===== config.mk =====
export PLATFORM = ihp-sg13g2
export DESIGN_NAME = div_sequencer_flat
export DESIGN_NICKNAME = d
export VERILOG_FILES = /design/src/rtl/div_pkg.sv /design/src/rtl/div_sequencer_if.sv /design/src/rtl/div_sequencer_sub.sv /design/src/rtl/div_sequencer.sv /design/src/flat_wrapper.sv
export SDC_FILE = /design/constraint.sdc
export NUM_CORES = 1
export LEC_CHECK = 0
export BUFFER_PORTS_ARGS = -buffer_cell sg13g2_buf_2
export CORE_UTILIZATION = 55
export DETAILED_ROUTE_END_ITERATION = 12
export PLACE_DENSITY_LB_ADDON = 0.3
export SLEW_MARGIN = 20
export SYNTH_ARGS = -nofsm -noshare
export SYNTH_HDL_FRONTEND = slang
export SYNTH_HIERARCHICAL = 1
export SYNTH_SLANG_ARGS = --single-unit

===== constraint.sdc =====
create_clock -name clk -period 5.47 [get_ports clk]
set_input_delay 0.547 -clock clk [delete_from_list [all_inputs] [get_ports clk]]
set_output_delay 0.547 -clock clk [all_outputs]
set_load 0.01 [all_outputs]

===== src/rtl/div_pkg.sv =====
// div_pkg: shared types and constants for the div_sequencer slice.
//   state_t   - controller FSM states
//   OP_*      - req_op encodings (bit1 = remainder, bit0 = signed)
//   XLEN_DEF  - default operand width
package div_pkg;
  localparam int XLEN_DEF = 64;

  typedef enum logic [2:0] {IDLE, PREP, RUN, FIX, DONE} state_t;

  localparam logic [1:0] OP_DIVU = 2'b00;
  localparam logic [1:0] OP_DIV  = 2'b01;
  localparam logic [1:0] OP_REMU = 2'b10;
  localparam logic [1:0] OP_REM  = 2'b11;
endpackage


===== src/rtl/div_sequencer_if.sv =====
// div_sequencer_if: request/response handshake bundle for the divider.
//   req_*  : requester -> divider (valid/ready, op, dividend, divisor)
//   resp_* : divider -> consumer (valid/ready, result, divide-by-zero flag)
//   master : requester/consumer side, slave : divider side
interface div_sequencer_if #(parameter int XLEN = div_pkg::XLEN_DEF);
  logic            req_valid;
  logic            req_ready;
  logic [1:0]      req_op;
  logic [XLEN-1:0] req_a;
  logic [XLEN-1:0] req_b;
  logic            resp_valid;
  logic            resp_ready;
  logic [XLEN-1:0] resp_result;
  logic            resp_dbz;

  modport master (
    output req_valid, req_op, req_a, req_b, resp_ready,
    input  req_ready, resp_valid, resp_result, resp_dbz
  );
  modport slave (
    input  req_valid, req_op, req_a, req_b, resp_ready,
    output req_ready, resp_valid, resp_result, resp_dbz
  );
endinterface


===== src/rtl/div_sequencer_sub.sv =====
// div_sequencer_sub: W-bit subtractor, diff = a - b (mod 2^W), borrow = (a < b).
//   a, b   : operands
//   diff   : difference
//   borrow : 1 when a < b (unsigned)
module div_sequencer_sub #(parameter int W = div_pkg::XLEN_DEF) (
  input  logic [W-1:0] a,
  input  logic [W-1:0] b,
  output logic [W-1:0] diff,
  output logic         borrow
);
  logic [W:0] full;

  assign full   = {1'b0, a} - {1'b0, b};
  assign diff   = full[W-1:0];
  assign borrow = full[W];
endmodule


===== src/rtl/div_sequencer.sv =====
// div_sequencer: multi-cycle restoring divider controller (RV64M DIV/DIVU/REM/REMU).
//   clk, rst_n : clock, async active-low reset
//   bus        : div_sequencer_if.slave request/response handshake
//   busy       : high whenever the FSM is not IDLE (pipeline stall)
// One trial subtraction per cycle on a single shared subtractor; XLEN iterations.
// Build option: DIV_SIGNED_EN enables signed ops (magnitude prep, overflow
// short-cut, result negation). Without it req_op[0] is ignored.
module div_sequencer
  import div_pkg::*;
#(
  parameter int XLEN = XLEN_DEF
) (
  input  logic            clk,
  input  logic            rst_n,
  div_sequencer_if.slave  bus,
  output logic            busy
);
  localparam int CW = $clog2(XLEN);
  localparam logic [CW-1:0] LAST = CW'(XLEN - 1);

  state_t          state, state_nx;
  logic [XLEN-1:0] a_r, b_r, r_q, q_q, res_r;
  logic [CW-1:0]   cnt;
  logic            rem_r, dbz_r;
  logic            ovf;

  // Trial subtraction: shift one dividend bit into the partial remainder.
  logic [XLEN-1:0] s, diff;
  logic            borrow, take;

  assign s = {r_q[XLEN-2:0], q_q[XLEN-1]};

  div_sequencer_sub #(.W(XLEN)) u_sub (
    .a      (s),
    .b      (b_r),
    .diff   (diff),
    .borrow (borrow)
  );

  // R[XLEN-1] set means the shifted value is >= 2^XLEN > |b|: always take.
  assign take = r_q[XLEN-1] | ~borrow;

`ifdef DIV_SIGNED_EN
  logic sgn_r, q_neg, r_neg;
  assign ovf = sgn_r && (a_r == {1'b1, {(XLEN-1){1'b0}}}) && (&b_r);
`else
  assign ovf = 1'b0;
`endif

  always_ff @(posedge clk or negedge rst_n) begin
    if (!rst_n) state <= IDLE;
    else        state <= state_nx;
  end

  always_comb begin
    state_nx = state;
    case (state)
      IDLE: if (bus.req_valid)             state_nx = PREP;
      PREP: if (b_r == '0 || ovf)          state_nx = DONE;
            else                           state_nx = RUN;
      RUN:  if (cnt == LAST)               state_nx = FIX;
      FIX:                                 state_nx = DONE;
      DONE: if (bus.resp_ready)            state_nx = IDLE;
      default:                             state_nx = IDLE;
    endcase
  end

  always_ff @(posedge clk or negedge rst_n) begin
    if (!rst_n) begin
      a_r   <= '0;
      b_r   <= '0;
      r_q   <= '0;
      q_q   <= '0;
      res_r <= '0;
      cnt   <= '0;
      rem_r <= 1'b0;
      dbz_r <= 1'b0;
`ifdef DIV_SIGNED_EN
      sgn_r <= 1'b0;
      q_neg <= 1'b0;
      r_neg <= 1'b0;
`endif
    end else begin
      case (state)
        IDLE: if (bus.req_valid) begin
          a_r   <= bus.req_a;
          b_r   <= bus.req_b;
          rem_r <= bus.req_op[1];
`ifdef DIV_SIGNED_EN
          sgn_r <= bus.req_op[0];
`endif
        end
        PREP: begin
          if (b_r == '0) begin
            res_r <= rem_r ? a_r : '1;
            dbz_r <= 1'b1;
          end else if (ovf) begin
            res_r <= rem_r ? '0 : a_r;
            dbz_r <= 1'b0;
          end else begin
            dbz_r <= 1'b0;
            r_q   <= '0;
            cnt   <= '0;
`ifdef DIV_SIGNED_EN
            q_q   <= (sgn_r && a_r[XLEN-1]) ? -a_r : a_r;
            b_r   <= (sgn_r && b_r[XLEN-1]) ? -b_r : b_r;
            q_neg <= sgn_r & (a_r[XLEN-1] ^ b_r[XLEN-1]);
            r_neg <= sgn_r & a_r[XLEN-1];
`else
            q_q   <= a_r;
`endif
          end
        end
        RUN: begin
          r_q <= take ? diff : s;
          q_q <= {q_q[XLEN-2:0], take};
          // Hold on the last iteration so the counter never wraps.
          if (cnt != LAST) cnt <= cnt + 1'b1;
        end
        FIX: begin
`ifdef DIV_SIGNED_EN
          res_r <= rem_r ? (r_neg ? -r_q : r_q) : (q_neg ? -q_q : q_q);
`else
          res_r <= rem_r ? r_q : q_q;
`endif
        end
        default: ;
      endcase
    end
  end

  assign bus.req_ready   = (state == IDLE);
  assign bus.resp_valid  = (state == DONE);
  assign bus.resp_result = res_r;
  assign bus.resp_dbz    = dbz_r;
  assign busy            = (state != IDLE);
endmodule


===== src/flat_wrapper.sv =====
// flat-port wrapper written by rule: the top's interface ports become plain ports
module div_sequencer_flat import div_pkg::*;
#(
  parameter int XLEN = XLEN_DEF
)
  (clk, rst_n, busy, bus_req_valid, bus_req_op, bus_req_a, bus_req_b, bus_resp_ready, bus_req_ready, bus_resp_valid, bus_resp_result, bus_resp_dbz);
  div_sequencer_if #(.XLEN(XLEN)) bus_i ();
  input  logic clk;
  input  logic rst_n;
  output logic busy;
  input wire logic [$bits(bus_i.req_valid)-1:0] bus_req_valid;
  input wire logic [$bits(bus_i.req_op)-1:0] bus_req_op;
  input wire logic [$bits(bus_i.req_a)-1:0] bus_req_a;
  input wire logic [$bits(bus_i.req_b)-1:0] bus_req_b;
  input wire logic [$bits(bus_i.resp_ready)-1:0] bus_resp_ready;
  output wire logic [$bits(bus_i.req_ready)-1:0] bus_req_ready;
  output wire logic [$bits(bus_i.resp_valid)-1:0] bus_resp_valid;
  output wire logic [$bits(bus_i.resp_result)-1:0] bus_resp_result;
  output wire logic [$bits(bus_i.resp_dbz)-1:0] bus_resp_dbz;
  assign bus_i.req_valid = bus_req_valid;
  assign bus_i.req_op = bus_req_op;
  assign bus_i.req_a = bus_req_a;
  assign bus_i.req_b = bus_req_b;
  assign bus_i.resp_ready = bus_resp_ready;
  assign bus_req_ready = bus_i.req_ready;
  assign bus_resp_valid = bus_i.resp_valid;
  assign bus_resp_result = bus_i.resp_result;
  assign bus_resp_dbz = bus_i.resp_dbz;
  div_sequencer #(.XLEN(XLEN)) u_core (.clk(clk), .rst_n(rst_n), .bus(bus_i), .busy(busy));
endmodule

==> results of run 1 <==
-- kinds of logic after synthesis --
family / share of synthesized area (%)
and+or+nand+nor: 21.73
AOI/OAI and AO/OA: 14.58
DFF: 43.65
buffers and inverters: 6.315
muxes: 9.475
xor gates and xnor gates: 4.259
-- layer usage --
layer   vias up  global-route usage [%]  wire length (µm)
Metal5        -                       0                48
Metal4       14                  0.7424              4735
Metal3      829                   18.85             35460
Metal2     8642                   30.25             41990
Metal1     9185                       -                 -
-- final cells by class --
class                   count  area, µm²  area share, %
clock buffers              58       2435          5.852
flip-flops and latches    331      16220          38.97
multi-input cells        1729      18590          44.68
repair buffers            454       3658          8.791
inverters                 125      709.4          1.705
-- worst max-delay path, stage by stage (launching register included) --
cell and delay [ns]:
dfrbpq_1 0.26, nor2b_2 0.19, a221oi_1 0.13, a221oi_1 0.37, nor3_2 0.14, o21ai_1 0.18, nand4_1 0.35, a21o_1 0.25
o21ai_1 0.08, nand3b_1 0.12, a221oi_1 0.22, inv_1 0.09, nor2_1 0.10, buf_1 0.19, buf_1 0.21, buf_1 0.22
nand2_1 0.09, a21oi_1 0.08, a21o_1 0.09
-- registers in the layout (all words and copies together) (netlist names) --
signal and cells:
u_core/cnt 6, u_core/bus.resp_result 64, u_core/bus.resp_dbz 1, u_core/r_q 64, u_core/state 3, u_core/b_r 64, u_core/q_q 64, u_core/rem_r 1
u_core/a_r 64
-- layout by cell type, fill, tap and decap left out, types with 81 or more instances in the layout --
| cell | netlist | routed |
|---|---|---|
| dfrbpq_1 | 331 | 331 |
| nor3_1 | 270 | 270 |
| mux2_1 | 194 | 194 |
| buf_2 | 46 | 200 |
| a21o_1 | 81 | 81 |
| buf_1 | 109 | 254 |
| inv_1 | 124 | 124 |
| o21ai_1 | 153 | 153 |
| nand2_1 | 198 | 198 |
| a21oi_1 | 190 | 190 |
| and2_1 | 88 | 88 |
-- where the power goes --
group | internal, W | switching (W)
Combinational | 0.00159 | 0.00182
Sequential | 0.00465 | 0.000711
Clock | 0.00141 | 0.000735
-- per-stage QoR --
| stage | cells | instance area (µm²) | setup slack (ns) | utilization (%) | power (W) |
|---|---|---|---|---|---|
| 2_1_floorplan | 2356 | 37150 | 3.058 | - | 0.007689 |
| 3_3_place_gp | 2639 | 39170 | 2.119 | 58.80 | 0.008608 |
| 3_5_place_dp | 2639 | 39170 | 1.994 | 58.80 | 0.008720 |
| 4_1_cts | 2697 | 41610 | 1.966 | 62.45 | 0.01089 |
| 5_1_grt | 2697 | 41610 | 1.692 | 62.45 | 0.01145 |
| 6_report | 2697 | 41610 | 1.967 | 62.45 | 0.01092 |
-- how the worst max path moves through the flow --
stage	from	endpoint	slack [ns]
after floorplan	u_core/b_r[0]	u_core/r_q[36]	3.06
after global placement	u_core/b_r[0]	u_core/r_q[47]	2.12
after detailed placement	u_core/b_r[0]	u_core/r_q[46]	1.99
after CTS	u_core/b_r[0]	u_core/r_q[47]	1.97
after global routing	u_core/b_r[0]	u_core/r_q[47]	1.69
final	u_core/b_r[0]	u_core/r_q[46]	1.97
==> qor.yml, run 1 <==
routing:
  routed_wl_um: 82230
  postRouteAntennaNets: 0
  first_pass_iters: 5
  first_iter_violations: 1221
  wire_per_inst_um: 30.49
  drc: 0
  num_vias: 18670
  via_per_inst: 6.923
cts:
  cts_tree: "done"
  clockBufferDepth: 3
  cts.sinks: 331
  clockRootBuffer: "buf_8"
  cts_hold_buf: 0
  clkTransAtPathRegs_ns: 0.03
  cts_inserted_buffers: 51
  h-tree-depth: 3
  cts_setup_buffers: 0
  worstSkewPairLatency_ns: 0.34
  cts_resized: 0
placed_design:
  gp_congestion: 0.5526
  io_buffers: 200
  dp_hpwl_um: 64760
final_layout:
  n_fill_cell: 3367
  n_antenna_cell: 0
  area_delta_synth_final_pct: 11.99
  nets: 2826
  layout-drive-gt1-share_pct: 10.34
global_route:
  grt_usage_pct: 12.17
  grt_max_degree: 9
  overflow: 0
  antenna_found_initial: 0
  grt_pass1_wl_um: 126500
  grt_pass1_vias: 18320
worst_setup_path:
  rr_startpoint: "u_core/b_r[0]"
  ff2ff_path_depth: 18
  cp-start-kind: "register"
  setup.worst_path.class: "reg -> reg"
  crit_required_ns: 5.69
  cp.arrival_ns: 3.72
  reg2reg_to: "u_core/r_q[46]"
  critPathCaptureType: "register"
  r2r_slack_ns: 1.97
  critPathMaxFanout: 8
power:
  vdd_drop_max_uv: 5664
  power_density_nw_per_um2: 262.4
  power_leakage_nw: 1827
floorplan:
  n_tap_cell: 0
  fp.dieH_um: 294.9
  io_pins: 202
  dieArea_um2: 86970
  die_w_um: 294.9
  design.core.area_um2: 66620
  rows: 68
  initial_core_util_pct: 55.77
hold_path:
  hold_path_depth: 2
  hold_class: "reg -> reg"
  min_to: "u_core/q_q[43]"
  min-delay-start: "u_core/q_q[42]"
sta:
  fin_crit_sh_pct: 64.04
  fmaxAchievable_mhz: 285.5
  worst_pin_slew_ns: 0.5201
  setup_viol: 0
  finalHoldViolations: 0
  fin_crit_ns: 3.503
  fin_tns_setup_ns: 0
  skew_ns: 0.01363
  whs_ns: 0.3054
  drv_fanout: 0
  maxSlewViolCount: 0
  maxSlewHeadroom_pct: 79.26
  rsz0062_at_grt: "no"
logic_synthesis:
  synth_area_leaders: "dfrbpq_1 (44%), mux2_1 (9.5%), nor3_1 (6.6%)"
  ys_warn_count: 5
  syn_inst: 2356
  ys_seq_area_share_pct: 43.65
  synth.most_common_cell: "dfrbpq_1"
  syn_nets: 2490
  syn_avg_cell_area_um2: 15.77
  netlist_area_um2: 37150
  ys_types: 36
  synth-seq-cells: 331
  synth_ff_type: "dfrbpq_1"
  synth_commonest_cells: "dfrbpq_1 (331), nor3_1 (270), nand2_1 (198)"
  synth_top_cell_area_share_pct: 43.65
  synth_top_area_cell: "dfrbpq_1"
job:
  maxCapViolations: 0
status:
  status: "finished clean"
No activity file was read; power rests on OpenSTA's default activity.
==> run 2, diff against run 1 <==
- ABC_AREA: unset -> 1
- clock period: 5.47 -> 2.9 ns (I/O delays scaled with it)
==> qor.yml, run 2 <==
status:
  status: "complete, but fails checks"  # was finished clean
  violations: "negative setup slack"
final_layout:
  n_fill_cell: 3298  # was 3,367
  most-common-layout-cells: "nand2_1 (472), buf_1 (380), dfrbpq_1 (329)"  # was dfrbpq_1 (331), nor3_1 (270), buf_1 (254)
  multiInputGateArea_um2: 17470  # was 18,590 µm²
  area_delta_synth_final_pct: 16.92  # was 11.99%
  seqCellArea_um2: 16220  # about the same
  nets: 3229  # was 2,826
  mostFrequentLayoutCell: "nand2_1"  # was dfrbpq_1
  final_util_pct: 64.83  # was 62.45%
  layout-drive-gt1-share_pct: 17.39  # was 10.34%
  n_antenna_cell: 0  # unchanged
floorplan:
  rows: 68  # unchanged
  io_pins: 202  # unchanged
  n_tap_cell: 0  # unchanged
  die_w_um: 293.7  # was 294.9 µm
  dieArea_um2: 86250  # was 86,970 µm²
  fp.dieH_um: 293.7  # was 294.9 µm
  design.core.area_um2: 66380  # was 66,620 µm²
  initial_core_util_pct: 55.45  # was 55.77%
global_route:
  grt_pass1_vias: 18840  # was 18,320
  grt_use_metal3_pct: 18.80  # was 18.85%
  antenna_found_initial: 0  # unchanged
  use_metal4_pct: 0.8981  # was 0.7424%
  grt_max_degree: 9  # unchanged
  grt_pass1_wl_um: 125300  # was 126,500 µm
  overflow: 0  # unchanged
  grt_most_used_layer: "Metal2"  # unchanged
  use_metal2_pct: 29.46  # was 30.25%
  grt_usage_pct: 12.02  # was 12.17%
logic_synthesis:
  synth-seq-cells: 331  # unchanged
  synth_commonest_cells: "nand2_1 (472), dfrbpq_1 (331), nand3_1 (280)"  # was dfrbpq_1 (331), nor3_1 (270), nand2_1 (198)
  synth_top_area_cell: "dfrbpq_1"  # unchanged
  synth.most_common_cell: "nand2_1"  # was dfrbpq_1
  synth_top_cell_area_share_pct: 44.06  # was 43.65%
  ys_warn_count: 5  # unchanged
  synth_area_leaders: "dfrbpq_1 (44%), nand2_1 (9.3%), nand3_1 (6.9%)"  # was dfrbpq_1 (44%), mux2_1 (9.5%), nor3_1 (6.6%)
  netlist_area_um2: 36810  # was 37,150 µm²
  syn_nets: 2686  # was 2,490
  synth_ff_type: "dfrbpq_1"  # unchanged
  syn_inst: 2552  # was 2,356
  ys_seq_area_share_pct: 44.06  # was 43.65%
  ys_types: 33  # was 36
  syn_avg_cell_area_um2: 14.42  # was 15.77 µm²
sta:
  skew_ns: 0.01471  # was 0.01363 ns
  fin_tns_setup_ns: -28.42  # was 0 ns
  finalHoldViolations: 0  # unchanged
  timing.final.ws_setup_ns: -0.4848  # was 1.967 ns
  fin_crit_sh_pct: 116.7  # was 64.04%
  setup_viol: 65  # was 0
  maxSlewViolCount: 0  # unchanged
  maxSlewHeadroom_pct: 82.24  # was 79.26%
  drv_fanout: 0  # unchanged
  fmaxAchievable_mhz: 295.4  # was 285.5 MHz
  rsz0062_at_grt: "yes"  # was no
  worst_pin_slew_ns: 0.4452  # was 0.5201 ns
  fin_crit_ns: 3.385  # was 3.503 ns
worst_setup_path:
  critPathMaxFanout: 5  # was 8
  ff2ff_path_depth: 46  # was 18
  critPathCaptureType: "register"  # unchanged
  crit_required_ns: 3.12  # was 5.69 ns
  slowest_delay_ns: 0.20  # was 0.37 ns
  reg2reg_to: "u_core/r_q[10]"  # was u_core/r_q[46]
  cp.arrival_ns: 3.60  # was 3.72 ns
  cp-start-kind: "register"  # unchanged
  r2r_slack_ns: -0.48  # was 1.97 ns
  crit_path_top_delay_cell: "dfrbpq_2"  # was a221oi_1
  setup.worst_path.class: "reg -> reg"  # unchanged
  rr_startpoint: "u_core/r_q[0]"  # was u_core/b_r[0]
  crit_path_frequent_cell: "nand2_2"
job:
  maxCapViolations: 0  # unchanged
cts:
  cts_inserted_buffers: 51  # unchanged
  cts_hold_buf: 0  # unchanged
  clockBufferDepth: 3  # unchanged
  clkTransAtPathRegs_ns: 0.03  # about the same
  cts_tree: "done"  # unchanged
  h-tree-depth: 3  # unchanged
  worstSkewPairLatency_ns: 0.34  # about the same
  clockRootBuffer: "buf_8"  # unchanged
  cts.sinks: 331  # unchanged
power:
  power.total_w: 0.02077  # was 0.01092 W
  power_leakage_nw: 1761  # was 1827 nW
  power_density_nw_per_um2: 482.7  # was 262.4 nW/µm²
  vdd_drop_max_uv: 11100  # was 5664 µV
routing:
  routed_wl_um: 80160  # was 82,230 µm
  postRouteAntennaNets: 0  # unchanged
  first_iter_violations: 1010  # was 1,221
  first_pass_iters: 5  # unchanged
  num_vias: 18960  # was 18,670
  wl_metal2_um: 40700  # was 41,990 µm
  drc: 0  # unchanged
  via_per_inst: 6.115  # was 6.923
  wire_per_inst_um: 25.86  # was 30.49 µm
  metal4_length_um: 4468  # was 4735 µm
  routed-wl-metal3_um: 34910  # was 35,460 µm
hold_path:
  hold_path_depth: 2  # unchanged
  hold_class: "in -> reg"  # was reg -> reg
  min-delay-start: "bus_req_b[37]"  # was u_core/q_q[42]
  min_to: "u_core/b_r[37]"  # was u_core/q_q[43]
placed_design:
  io_buffers: 200  # unchanged
  dp_hpwl_um: 61230  # was 64,760 µm
  gp_congestion: 0.5058  # was 0.5526
## run 2: cell types whose count changed after synthesis, sizes merged, moves of 82 or more
cell and delta:
nand2 +458, inv +136, nand3 +254, nor2 +134, nor3 -262, and2 -82
## run 2: final cells by class
| type | count | share of cell area (%) |
|---|---|---|
| Timing Repair Buffer | 626 | 12.65 |
| Sequential cell | 331 | 37.69 |
| Clock buffer | 58 | 5.658 |
| Inverter | 261 | 3.407 |
| Multi-Input combinational cell | 1824 | 40.59 |
## run 2: worst max path at each step
stage / start / end / slack, ns / cells after the start
finish: u_core/r_q[0] / u_core/r_q[10] / -0.48 / 46
floorplan: u_core/r_q[0] / u_core/q_q[0] / -0.18 / 44
global placement: u_core/r_q[0] / u_core/r_q[29] / -0.31 / 44
CTS: u_core/b_r[1] / u_core/r_q[40] / -0.33 / 45
global route: u_core/r_q[0] / u_core/r_q[10] / -0.73 / 46
detailed placement: u_core/b_r[1] / u_core/q_q[0] / -0.39 / 44
## run 2: per-stage QoR
| stage | instance area (µm²) | std cells | hold slack, ns | worst slack, ns |
|---|---|---|---|---|
| finish | 43030 | 3100 | 0.1439 | -0.4848 |
| global placement | 39550 | 2943 | 0.2742 | -0.3051 |
| detailed placement | 39550 | 2943 | 0.2786 | -0.3924 |
| floorplan | 36920 | 2552 | 0.2689 | -0.1757 |
| global route | 43030 | 3100 | 0.09859 | -0.7275 |
| CTS | 42990 | 3111 | 0.1111 | -0.3349 |
## run 2: where the power goes
part	internal, W	total, W	switching, W
combinational	0.00297	0.00698	0.00401
clock	0.00267	0.00405	0.00138
sequential	0.00877	0.00975	0.000975
total	0.0144	0.0208	0.00636
## run 2: routing by layer
| layer | up-vias | part of all wire, % |
|---|---|---|
| Metal1 | 9588 | - |
| Metal2 | 8640 | 51 |
| Metal3 | 715 | 44 |
| Metal4 | 14 | 5.6 |
| Metal5 | - | 0.089 |
## run 2: cell families (layout without fill, tap and decap cells)
group                     after synthesis  after routing  share of synthesized area [%]
muxes                                 128            128                          6.311
DFF                                   331            331                          44.06
AOI/OAI and AO/OA                     298            298                          7.763
and+or+nand+nor                      1334           1334                          30.85
xor gates and xnor gates               64             64                          2.524
buffers and inverters                 397            945                          8.490
## run 2: what timing repair did
item                                    4_1_cts  5_1_grt
resized for setup                            20       10
endpoints found under the setup margin       65       65
setup buffers                               113       10
pin swaps                                    38       19
## run 2: critical path, delay by kind of cell, from the launching register on
family / cells / cell delay (ns)
AO/OA/AOI/OAI: 3 / 0.30
flip-flops: 1 / 0.20
buffers and inverters: 4 / 0.33
XOR/XNOR: 1 / 0.13
AND/OR/NAND/NOR: 38 / 2.31
